**config.mk**
```make
export PLATFORM = asap7
export DESIGN_NAME = axi_stream_transmitter
export DESIGN_NICKNAME = d
export VERILOG_FILES = /design/src/rtl/axi_stream_transmitter.sv
export SDC_FILE = /design/constraint.sdc
export NUM_CORES = 1
export LEC_CHECK = 0
export BUFFER_PORTS_ARGS = -buffer_cell BUFx2_ASAP7_75t_R
export CAP_MARGIN = 20
export CORE_MARGIN = 2.5
export CORE_UTILIZATION = 45
export CORNER = BC
export DETAILED_ROUTE_END_ITERATION = 6
export GPL_TIMING_DRIVEN = 0
export PLACE_DENSITY = 0.87
export SYNTH_ARGS = -nofsm -noshare
export SYNTH_HDL_FRONTEND = slang
export SYNTH_SLANG_ARGS = --single-unit
```
**constraint.sdc**
```tcl
# times in ps, capacitances in fF
create_clock -name ACLK -period 290 [get_ports ACLK]
set_input_delay 29 -clock ACLK [delete_from_list [all_inputs] [get_ports ACLK]]
set_output_delay 29 -clock ACLK [all_outputs]
set_load 2 [all_outputs]
```
**src/rtl/axi_stream_transmitter.sv**
```systemverilog
// -----------------------------------------------------------------------------
// axi_stream_transmitter
//
// AXI4-Stream master. Registers a free-running 16-bit input word into TDATA
// beats and frames them into packets of PKT_LEN beats. A packet can be cut
// short with how_to_last. Every beat carries the TID/TDEST/TUSER/TKEEP/TSTRB
// sideband signals. All stream outputs are registered, and TVALID never
// depends on TREADY.
//
// Parameters:
//   PKT_LEN  beats per packet when how_to_last is not used (2..256)
//   DEST_ID  constant value driven on TDEST
//   ID_INIT  TID of the first packet after reset
//
// Ports:
//   ACLK         in   1    clock; all logic on its rising edge
//   ARESETn      in   1    synchronous reset, active-high (1 = reset)
//   TREADY       in   1    sink ready
//   in_data      in   16   payload source, sampled when a beat is loaded
//   how_to_last  in   1    force TLAST on the beat being loaded
//   TKEEP        out  2    byte-keep  (2'b11 while TVALID)
//   TSTRB        out  2    byte-strobe (2'b11 while TVALID)
//   TID          out  8    packet identifier, +1 per packet (wraps)
//   TDEST        out  1    destination (DEST_ID)
//   TUSER        out  1    start-of-packet flag
//   TVALID       out  1    beat valid
//   TLAST        out  1    last beat of packet
//   TDATA        out  16   payload
//   txstate      out  128  history of the last 8 accepted TDATA words
//
// Configuration macro:
//   TXSTATE_EN   when defined, txstate shifts in TDATA on every accepted beat.
//                When undefined, txstate is tied to zero and no history
//                registers are built.
// -----------------------------------------------------------------------------
module axi_stream_transmitter #(
  parameter int         PKT_LEN = 8,
  parameter logic       DEST_ID = 1'b0,
  parameter logic [7:0] ID_INIT = 8'h00
) (
  input  logic         ACLK,
  input  logic         ARESETn,
  input  logic         TREADY,
  input  logic [15:0]  in_data,
  input  logic         how_to_last,
  output logic [1:0]   TKEEP,
  output logic [1:0]   TSTRB,
  output logic [7:0]   TID,
  output logic         TDEST,
  output logic         TUSER,
  output logic         TVALID,
  output logic         TLAST,
  output logic [15:0]  TDATA,
  output logic [127:0] txstate
);

  localparam int CNT_W = (PKT_LEN > 1) ? $clog2(PKT_LEN) : 1;

  typedef enum logic [1:0] {
    IDLE = 2'd0,
    LOAD = 2'd1,
    SEND = 2'd2
  } state_t;

  state_t             state_q;
  state_t             state_d;
  logic [CNT_W-1:0]   cnt_q;      // index of the beat currently on the bus
  logic               accept;     // current beat is handed over this edge
  logic               load_beat;  // a new beat enters TDATA this edge
  logic               pkt_start;  // the beat being loaded opens a packet
  logic [CNT_W-1:0]   load_idx;   // index of the beat being loaded
  logic               load_last;  // TLAST for the beat being loaded

  // ---------------------------------------------------------------------------
  // State register
  // ---------------------------------------------------------------------------
  // NOTE: clocked state uses non-blocking assignments so every register
  // samples the pre-edge values, independent of process ordering.
  always_ff @(posedge ACLK) begin
    if (ARESETn) state_q <= IDLE;
    else         state_q <= state_d;
  end

  // ---------------------------------------------------------------------------
  // Next-state logic
  // ---------------------------------------------------------------------------
  // NOTE: the default assignment at the top keeps this block free of latches
  // on paths that do not assign state_d.
  always_comb begin
    state_d = state_q;
    unique case (state_q)
      IDLE:    state_d = LOAD;
      LOAD:    state_d = SEND;
      SEND:    state_d = SEND;  // back-to-back loading happens inside SEND
      default: state_d = IDLE;
    endcase
  end

  // ---------------------------------------------------------------------------
  // Output / control decode
  // ---------------------------------------------------------------------------
  always_comb begin
    accept    = 1'b0;
    load_beat = 1'b0;
    pkt_start = 1'b0;
    unique case (state_q)
      LOAD: begin
        load_beat = 1'b1;
        pkt_start = 1'b1;
      end
      SEND: begin
        accept    = TVALID && TREADY;
        load_beat = accept;
        pkt_start = accept && TLAST;
      end
      default: ;
    endcase
    // A beat that closes a packet restarts indexing at zero. Otherwise the
    // index advances. It never passes PKT_LEN-1 because that index forces TLAST.
    load_idx  = pkt_start ? '0 : cnt_q + CNT_W'(1);
    load_last = how_to_last || (load_idx == CNT_W'(PKT_LEN - 1));
  end

  // ---------------------------------------------------------------------------
  // Stream registers. They hold their value while stalled, so TDATA, TLAST,
  // TUSER and TID stay stable until the beat is accepted.
  // ---------------------------------------------------------------------------
  always_ff @(posedge ACLK) begin
    if (ARESETn) begin
      TDATA  <= '0;
      TVALID <= 1'b0;
      TLAST  <= 1'b0;
      TUSER  <= 1'b0;
      TKEEP  <= 2'b00;
      TSTRB  <= 2'b00;
      TID    <= ID_INIT;
      cnt_q  <= '0;
    end else begin
      if (load_beat) begin
        TDATA  <= in_data;
        TVALID <= 1'b1;
        TLAST  <= load_last;
        TUSER  <= pkt_start;
        TKEEP  <= 2'b11;
        TSTRB  <= 2'b11;
        cnt_q  <= load_idx;
      end
      if (accept && TLAST) TID <= TID + 8'd1;
    end
  end

  assign TDEST = DEST_ID;

  // ---------------------------------------------------------------------------
  // Accepted-beat history for the SHA3 datapath
  // ---------------------------------------------------------------------------
`ifdef TXSTATE_EN
  logic [127:0] hist_q;

  // NOTE: this history is a shift register, not a RAM. It is reset so that
  // the downstream hash never sees stale words from before the reset.
  always_ff @(posedge ACLK) begin
    if (ARESETn)     hist_q <= '0;
    else if (accept) hist_q <= {hist_q[111:0], TDATA};
  end

  assign txstate = hist_q;
`else
  assign txstate = '0;
`endif

endmodule

```
# == Word-level counts from Yosys, hierarchy flattened ==
# Index checks and enable logic that the tools add are counted.
# totals
in_bits,20
out_inout_bits,160
reg_bits,33
# op_classes
addsub,2
eq_ne,3
muxes,5
reduce_logical,6
# op_table
operator,n
"adder 8 x 1 -> 8 bit, second input constant",1
one-hot mux 1 bit (2 select lines),2
one-hot mux 2 bit (2 select lines),1
"adder 3 x 1 -> 3 bit, second input constant",1
"equality test 3 bit, second input constant",1
logical AND 1 bit,3
two-way mux 3 bit,1
"equality test 2 x 1 -> 1 bit, second input constant",1
"equality test 2 bit, second input constant",1
logical NOT 2 bit,1
OR reduction 2 bit,1
logical OR 1 bit,1
two-way mux 1 bit,1

# == Depth between registers and ports, before layout ==
# Gate-level depths: netlist (run 1).
# depth
word_depth,6
depth_mapped,6
ltp_nobuf,5

# == Worst setup path before layout (run 1) ==
# No wires, ideal clock.
# synth_timing
path_type,register to register
startpoint,register state_q[1]
endpoint,register TID[4]
arrival_time_ps,177.5
stages_incl_launch_ff,6
n_path_buf,1
required_time_ps,275.0
setup_slack_ps,97.4
cell_sequence,DFFHQNx1 -> OR5x1 -> BUFx3 -> OR5x1 -> XNOR2x2 -> AND2x2
# synth_between
elab_chain_cells,3
# synth_lines
item,line_no,source
from (decl),65,state_t state_q;
from (signal assigned),81,else state_q <= state_d;
equality test 2 bit,106,unique case (state_q)
two-way mux 1 bit,106,
logical AND 1 bit,148,if (accept && TLAST) TID <= TID + 8'd1;
to (signal assigned),148,
to (decl),48,"output logic [7:0] TID,"
# Every way passes these cells.
# A chain may end at the register's enable or synchronous reset.

# == Worst setup path in the final report (run 1) ==
# layout_timing
startpoint,register state_q[1]
endpoint,register TID[6]
# Same word-level chain as after synthesis.

==> flow_summary.json, run 1 <==
{
  "status": "complete, no violations",
  "worst_slew_pin_slew_ps": 47.46,
  "grt_pass1_wl_um": 1385,
  "diodes": 0,
  "rr_worst_depth": 5,
  "cp_common_cell": "OR5x1",
  "setup_violations": 0,
  "clock_latency_ps": 36,
  "wirelength_um": 943,
  "clkSinkCount": 32,
  "num_vias": 2483,
  "ys_ff_latch": 32,
  "clockBufferDepth": 2,
  "hold_viol": 0,
  "root_buffer": "BUFx2",
  "nNetsFinal": 494,
  "critPathLaunchType": "flop",
  "grt.total_usage_pct": 6.398,
  "cp.required_ps": 320,
  "slew_headroom_pct": 85.17,
  "r2r-start": "state_q[1]",
  "min_period_ps": 195.8,
  "syn_to_final_growth_pct": 38.70,
  "die_h_um": 13.11,
  "worstReg2RegEnd": "TID[6]",
  "avgRoutedWirePerCell_um": 1.773,
  "grt_pass1_vias": 2440,
  "drv_cap": 0,
  "finalMaxSlewViolations": 0,
  "hold_class": "in -> reg",
  "mostFrequentLayoutCells": "BUFx2 (195), TIELOx1 (129), DFFHQNx1 (32), INVx1 (32), OA211x2 (18)",
  "io_pins": 180,
  "rrSetupSlack_ps": 94,
  "whs_ps": 2.138,
  "rsz0062_at_grt": "no",
  "htreeDepth": 2,
  "post-route-drc-count": 0,
  "min_from": "ARESETn",
  "fmax_ghz": 5.106,
  "start_util_pct": 47.00,
  "final_area_um2": 41.07,
  "drtPass1Iterations": 2,
  "max-vdd-ir-drop_mv": 2.741,
  "coreArea_um2": 63.00,
  "leakagePower_nw": 24.63,
  "die_x_um": 13.11,
  "finalCritPeriodShare_pct": 67.53,
  "cts-resized-gates": 0,
  "netlist_area_um2": 29.61,
  "cts_made_buffers": 5,
  "synth-seq-area-share_pct": 31.51,
  "max_stage_delay_ps": 53,
  "fin_skew_ps": 2.567,
  "ys_types": 24,
  "p_total_mw": 0.4456,
  "nFillCells": 384,
  "synth.avg_cell_area_um2": 0.1021,
  "die-area_um2": 171.9,
  "min_path_cells": 2,
  "worstSetupEndpointType": "flop",
  "grt_max_degree": 11,
  "grt.overflow.total": 0,
  "gp_congestion": 0.5072,
  "critical_path_class": "reg -> reg",
  "postCtsHoldBufs": 0,
  "clkTransAtPathRegs_ps": 21,
  "drtAntennaViolNets": 0,
  "cp.arrival_ps": 226,
  "vias_per_cell": 4.667,
  "drt_iter0_drc": 44,
  "dpl_cell_area_um2": 40.47,
  "min_to": "TLAST",
  "tritoncts": "built",
  "postCtsSetupRepairBufs": 0,
  "power_density_mw_per_mm2": 10850,
  "syn_inst": 290,
  "path_cells": "OR5x1 > BUFx3 > OR5x1 > OR3x1 > AOI21x1",
  "port_buffers": 49,
  "slowest_stage": "DFFHQNx1",
  "ys_warn_count": 1,
  "tns_ps": 0,
  "final_common_cell": "BUFx2",
  "num_rows": 29,
  "path_max_fanout": 8,
  "hpwl_um": 855.2,
  "layout-drive-gt1-share_pct": 48.73
}
## registers in the layout, indices dropped and copies added, names as in the netlist
signal / flops
TDATA: 16
state_q: 2
TID: 8
TUSER: 1
TVALID: 1
cnt_q: 3
TLAST: 1
## worst max-delay path, delay by kind of cell (launching register included)
kind                   cells  cell delay, ps
AND/OR/NAND/NOR            3             107
buffers and inverters      1              19
AO/OA/AOI/OAI              1              10
flip-flops                 1              53
## worst max path at each step
stage	start	end	slack (ps)
4_1_cts	state_q[1]	TID[6]	93
3_3_place_gp	state_q[1]	TID[4]	92
6_report	state_q[1]	TID[6]	94
5_1_grt	state_q[1]	TID[6]	89
3_5_place_dp	state_q[1]	TID[4]	90
2_1_floorplan	state_q[1]	TID[4]	97
## stage by stage
stage	setup slack (ps)	util [%]	instances
2_1_floorplan	97.44	-	418
3_3_place_gp	92.23	64.24	525
3_5_place_dp	90.13	64.24	525
4_1_cts	93.40	65.19	532
5_1_grt	88.93	65.19	532
6_report	94.16	65.19	532
## cells by family (layout without fill, tap and decap cells)
group | Yosys count | count (layout) | share of synthesized area [%]
compound gates | 45 | 45 | 16.00
other cells | 1 | 129 | 0.1477
buf+inv | 175 | 231 | 39.93
flops | 32 | 32 | 31.51
simple gates | 35 | 35 | 11.32
xor+xnor | 2 | 2 | 1.083
## layer usage
layer	global-route usage, %	wire length [µm]	vias to the layer above
M7	0	0	-
M1	-	-	1027
M3	10.81	366	248
M6	0	0	0
M5	4.312	117	0
M2	9.622	261	1104
M4	7.431	197	104
## cell type report
type	instances	area (µm²)	share of cell area, %
repair buffers	49	3.572	8.697
inverters	33	1.458	3.550
clock buffers	7	0.5978	1.455
flip-flops and latches	32	9.331	22.72
well taps	58	1.691	4.118
plain buffers	142	10.37	25.24
multi-input cells	82	8.413	20.48
tie cells	129	5.642	13.74
## where the power goes
group	switching [mW]	internal (mW)	total (mW)
Combinational	0.0841	0.0744	0.159
Clock	0.0545	0.0398	0.0943
Sequential	0.00592	0.187	0.193
## cell usage after synthesis
master    instances  area [µm²]
OR5x1             5      0.5832
AND3x1            8      0.6998
AND3x2            1      0.1021
AO21x1           16       1.400
OR3x1             2      0.1750
INVx1            32       1.400
OA21x2            3      0.3062
BUFx2           141       10.28
TIELOx1           1     0.04374
OR4x2             1      0.1166
NOR2x1            3      0.2624
OR4x1             2      0.2041
OA211x2          18       2.100
OR2x2             1     0.08748
BUFx3             1     0.08748
INVx2             1     0.05832
OR3x4             1      0.1312
XNOR2x2           2      0.3208
AND2x2            4      0.3499
AOI21x1           4      0.4666
DFFHQNx1         32       9.331
OR2x4             1      0.1166
OAI21x1           4      0.4666
NAND2x1           6      0.5249
(Power assumes the default switching activity.)
==> inputs of run 2 (changes only) <==
--- a/config.mk
+++ b/config.mk
@@ -8,11 +8,11 @@
 export BUFFER_PORTS_ARGS = -buffer_cell BUFx2_ASAP7_75t_R
 export CAP_MARGIN = 20
 export CORE_MARGIN = 2.5
-export CORE_UTILIZATION = 45
+export CORE_UTILIZATION = 38
 export CORNER = BC
 export DETAILED_ROUTE_END_ITERATION = 6
 export GPL_TIMING_DRIVEN = 0
-export PLACE_DENSITY = 0.87
+export PLACE_DENSITY = 0.79
 export SYNTH_ARGS = -nofsm -noshare
 export SYNTH_HDL_FRONTEND = slang
 export SYNTH_SLANG_ARGS = --single-unit
==> constraint.sdc (replaced) <==
# times in ps, capacitances in fF
create_clock -name ACLK -period 160 [get_ports ACLK]
set_input_delay 16 -clock ACLK [delete_from_list [all_inputs] [get_ports ACLK]]
set_output_delay 16 -clock ACLK [all_outputs]
set_load 2 [all_outputs]
==> flow_summary.json, run 2 (synthesis gave the netlist of run 1 again) <==
{
  "pre_cts_ws_ps": -33.49,
  "mostFrequentLayoutCells": "BUFx2 (194), TIELOx1 (129), DFFHQNx1 (31), INVx1 (31), OA211x2 (18)",
  "max-vdd-ir-drop_mv": 4.741,
  "hold_class": "in -> reg",
  "tritoncts": "built",
  "multi_input_area_um2": 8.588,
  "cp.arrival_ps": 206,
  "num_rows": 31,
  "rsz0062_at_grt": "yes",
  "fmax_ghz": 5.663,
  "num_vias": 2510,
  "violations": "negative setup slack",
  "path_cells": "INVx2 > BUFx3 > OR4x2 > OR5x1 > NAND2x1 > AND3x1",
  "die_h_um": 13.83,
  "grt_max_degree": 11,
  "die_x_um": 13.83,
  "clock_latency_ps": 37,
  "clockBufferDepth": 2,
  "drv_cap": 0,
  "largest_reg_flops": 16,
  "crit_buf_inv": 2,
  "seqCellArea_um2": 9.346,
  "regMostFlops": "TDATA",
  "hold_viol": 0,
  "final_common_cell": "BUFx2",
  "drt-m2-wl_um": 271,
  "die-area_um2": 191.2,
  "grt_pass1_wl_um": 1395,
  "largestRegisters": "TDATA (16), TID (8), cnt_q (3)",
  "dpl_cell_area_um2": 40.84,
  "finalCritPeriodShare_pct": 110.4,
  "drtAntennaViolNets": 0,
  "grt.total_usage_pct": 5.922,
  "final_area_um2": 43.42,
  "fin_ws_ps": -16.58,
  "start_util_pct": 40.44,
  "gp_congestion": 0.5033,
  "vias_per_cell": 4.539,
  "avgRoutedWirePerCell_um": 1.747,
  "slew_headroom_pct": 86.25,
  "path_max_fanout": 5,
  "wl_m4_um": 187,
  "drtPass1Iterations": 2,
  "worst_slew_pin_slew_ps": 44.00,
  "cts_made_buffers": 5,
  "clkTransAtPathRegs_ps": 22,
  "setup_violations": 27,
  "grt.overflow.total": 0,
  "io_pins": 180,
  "coreArea_um2": 73.22,
  "post-route-drc-count": 0,
  "critPathLaunchType": "flop",
  "htreeDepth": 2,
  "wirelength_um": 966,
  "critical_path_class": "reg -> reg",
  "worstSetupEndpointType": "flop",
  "diodes": 0,
  "nNetsFinal": 511,
  "hpwl_um": 861.1,
  "grt_pass1_vias": 2408,
  "max_stage_delay_ps": 44,
  "status": "complete, but fails checks",
  "nFillCells": 461,
  "cp.required_ps": 189,
  "leakagePower_nw": 27.88,
  "drt_iter0_drc": 56,
  "slowest_stage": "DFFHQNx1",
  "rrSetupSlack_ps": -17,
  "fin_skew_ps": 2.827,
  "min_period_ps": 176.6,
  "power_density_mw_per_mm2": 19280,
  "clkSinkCount": 32,
  "crit_family": "simple AND/OR/NAND/NOR gates",
  "syn_to_final_growth_pct": 46.63,
  "root_buffer": "BUFx2",
  "layout-drive-gt1-share_pct": 51.32,
  "port_buffers": 49,
  "dr_wl_m3_um": 387,
  "finalMaxSlewViolations": 0
}
## run 2: cell count changes in the layout (fill, tap and decap cells not counted), moves of 2 or more
cell / delta
NAND2x1: -2
NAND2x2: +2
BUFx6f: +9
BUFx3: +9
## run 2: layout make-up
| type | instances | share of cell area, % |
|---|---|---|
| Tie cell | 129 | 13.00 |
| Inverter | 33 | 3.392 |
| Buffer | 141 | 24.24 |
| Timing Repair Buffer | 67 | 12.53 |
| Tap cell | 62 | 4.164 |
| Clock buffer | 7 | 1.377 |
| Sequential cell | 32 | 21.52 |
| Multi-Input combinational cell | 82 | 19.78 |
## run 2: path summary, 6_finish.rpt
kind | to | start | cells past startpoint
worst max-delay path | TID[3] | state_q[0] | 6
worst min-delay path | TLAST | how_to_last | 4
worst max register to register | TID[3] | state_q[0] | 6
worst min register to register | TID[6] | TID[6] | 1
## run 2: per-layer routing
metal | track usage [%] | part of all wire [%]
M4 | 6.435 | 19
M6 | 0 | 0
M2 | 8.893 | 28
M3 | 10.44 | 40
M5 | 3.910 | 12
M7 | 0 | 0
## run 2: stage by stage
step	util [%]	total power, mW	hold WS (ps)	setup TNS [ps]	instances
2_1_floorplan	-	0.5887	20.16	-162.4	418
3_3_place_gp	55.77	0.6411	30.22	-319.8	529
3_5_place_dp	55.77	0.6429	30.54	-359.1	529
4_1_cts	58.80	0.8269	3.763	-312.5	551
5_1_grt	59.30	0.8699	3.143	-457.3	553
6_report	59.30	0.8370	4.324	-345.3	553
## run 2: worst reg2reg max path, stage delays in order (launching register included)
cell and delay [ps]:
DFFHQNx1 44, INVx2 7, BUFx3 14, OR4x2 36
OR5x1 39, NAND2x1 11, AND3x1 18
## run 2: what timing repair did
item	4_1_cts	5_1_grt
pin swaps	4	4
hold endpoints to repair	4	0
setup buffers	11	2
cloned	0	1
setup endpoints to repair	26	28
hold buffers	4	0
gates resized for setup	10	7
## run 2: power breakdown
part	switching [mW]	internal, mW
registers	0.00930	0.339
clock network	0.0992	0.0721
logic	0.160	0.157
total	0.269	0.568
==> inputs of run 3 (changes only) <==
==> config.mk (replaced) <==
export PLATFORM = asap7
export DESIGN_NAME = axi_stream_transmitter
export DESIGN_NICKNAME = d
export VERILOG_FILES = /design/src/rtl/axi_stream_transmitter.sv
export SDC_FILE = /design/constraint.sdc
export NUM_CORES = 1
export LEC_CHECK = 0
export CAP_MARGIN = 20
export CORE_ASPECT_RATIO = 0.5
export CORE_MARGIN = 2.5
export CORE_UTILIZATION = 57
export CORNER = BC
export DETAILED_ROUTE_END_ITERATION = 6
export DONT_BUFFER_PORTS = 1
export GPL_TIMING_DRIVEN = 0
export PLACE_DENSITY = 0.78
export SYNTH_ARGS = -nofsm -noshare
export SYNTH_HDL_FRONTEND = slang
export SYNTH_SLANG_ARGS = --single-unit
==> constraint.sdc (replaced) <==
# times in ps, capacitances in fF
create_clock -name ACLK -period 160 [get_ports ACLK]
set_input_delay 16 -clock ACLK [delete_from_list [all_inputs] [get_ports ACLK]]
set_output_delay 16 -clock ACLK [all_outputs]
set_load 1 [all_outputs]
==> flow_summary.json, run 3 (synthesis gave the netlist of run 1 again) <==
{
  "largest_reg_flops": 16,
  "wirelength_um": 1037,
  "dr_wl_m3_um": 318,
  "critical_path_class": "reg -> reg",
  "wl_m4_um": 337,
  "drt-m2-wl_um": 295,
  "rr_worst_depth": 5,
  "final_common_cell": "BUFx2",
  "gp_congestion": 0.5598,
  "finalCritPeriodShare_pct": 111.7,
  "cts_made_buffers": 5,
  "hpwl_um": 898.8,
  "clkTransAtPathRegs_ps": 22,
  "grt_pass1_vias": 2269,
  "num_vias": 2440,
  "r2r-start": "state_q[1]",
  "multi_input_area_um2": 8.529,
  "avgRoutedWirePerCell_um": 2.087,
  "root_buffer": "BUFx2",
  "min_period_ps": 178.7,
  "rsz0062_at_grt": "yes",
  "cp.arrival_ps": 209,
  "min_from": "how_to_last",
  "seqCellArea_um2": 9.346,
  "clockBufferDepth": 2,
  "diodes": 0,
  "die-area_um2": 153.4,
  "violations": "negative setup slack",
  "finalMaxSlewViolations": 0,
  "post-route-drc-count": 0,
  "port_buffers": 0,
  "rrSetupSlack_ps": -19,
  "hold_class": "in -> reg",
  "clkSinkCount": 32,
  "coreArea_um2": 49.34,
  "layout-drive-gt1-share_pct": 47.94,
  "fin_util_pct": 82.06,
  "setup_violations": 28,
  "path_max_fanout": 5,
  "drtAntennaViolNets": 0,
  "tns_ps": -383.3,
  "vias_per_cell": 4.909,
  "num_rows": 18,
  "nFillCells": 271,
  "worstSetupEndpointType": "flop",
  "fin_skew_ps": 3.417,
  "syn_to_final_growth_pct": 36.73,
  "hold_viol": 0,
  "tritoncts": "built",
  "grt.overflow.total": 0,
  "slew_headroom_pct": 86.73,
  "worstReg2RegEnd": "TID[3]",
  "die_h_um": 10.10,
  "status": "complete, but fails checks",
  "largestRegisters": "TDATA (16), TID (8), cnt_q (3)",
  "min_path_cells": 4,
  "regMostFlops": "TDATA",
  "min_to": "TLAST",
  "leakagePower_nw": 26.22,
  "drtPass1Iterations": 4,
  "grt_pass1_wl_um": 1447,
  "critPathLaunchType": "flop",
  "fin_ws_ps": -18.65,
  "nNetsFinal": 480,
  "drv_cap": 0,
  "fmax_ghz": 5.597,
  "grt.total_usage_pct": 7.859,
  "clock_latency_ps": 38,
  "power_density_mw_per_mm2": 20000,
  "drt_iter0_drc": 36,
  "worst_slew_pin_slew_ps": 42.47,
  "io_pins": 180,
  "start_util_pct": 60.02,
  "cp.required_ps": 191,
  "mostFrequentLayoutCells": "BUFx2 (164), TIELOx1 (129), DFFHQNx1 (31), INVx1 (31), OA211x2 (18)",
  "grt_max_degree": 11,
  "max-vdd-ir-drop_mv": 10.05,
  "htreeDepth": 2,
  "die_x_um": 15.19
}
## run 3: cell types whose count changed in the layout (fill, tap and decap cells not counted), sizes merged
cell  before  now
BUF      215  184
INV       33   34
## run 3: critical path, cell delays in order (launching register included)
cell and delay [ps]:
DFFHQNx2 48, BUFx3 17, OR4x2 37, OR5x1 39
NAND2x1 11, AND3x1 18
## run 3: timing repair
| action | 4_1_cts | 5_1_grt |
|---|---|---|
| pin swaps | 4 | 3 |
| gates cloned | 0 | 1 |
| setup endpoints to repair | 25 | 29 |
| hold buffers | 21 | 0 |
| gates resized for setup | 5 | 6 |
| setup buffers | 12 | 2 |
| hold endpoints to repair | 20 | 0 |
## run 3: report_power, final
part | switching [mW] | internal, mW
clock | 0.107 | 0.0953
combinational | 0.124 | 0.134
sequential | 0.00998 | 0.339
## run 3: how the worst max path moves through the flow
stage / start / end / slack, ps
after global routing: state_q[1] / TID[3] / -21
after detailed placement: state_q[1] / TID[4] / -32
final: state_q[1] / TID[3] / -19
after CTS: state_q[1] / TID[4] / -21
after floorplan: state_q[1] / TID[4] / -26
after global placement: state_q[1] / TID[4] / -32
## run 3: area by class of cell
class                      count  area share, %
tap                           36          2.593
clock inverter                 1         0.1801
tie                          129          13.94
timing repair buffer          36          7.886
multi-input combinational     82          21.07
buffer                       141          25.96
sequential                    32          23.08
clock buffer                   7          1.656
inverter                      33          3.637
## run 3: metrics by stage
stage	area [µm²]	setup slack, ps	power [mW]	cells	hold slack (ps)
global route	40.49	-21.30	0.8358	497	3.709
CTS	40.11	-20.65	0.7878	495	3.526
finish	40.49	-18.65	0.8096	497	3.795
detailed placement	36.51	-32.33	0.5682	454	21.32
floorplan	35.46	-26.18	0.5535	418	20.16
global placement	36.51	-31.94	0.5674	454	21.26
## run 3: layer usage
layer | part of all wire [%] | vias to the layer above | track usage [%]
M1 | - | 1000 | -
M2 | 28 | 1115 | 12.63
M3 | 31 | 268 | 11.10
M4 | 32 | 57 | 12.76
M5 | 8.3 | 0 | 3.533
M6 | 0 | 0 | 0
M7 | 0 | - | 0
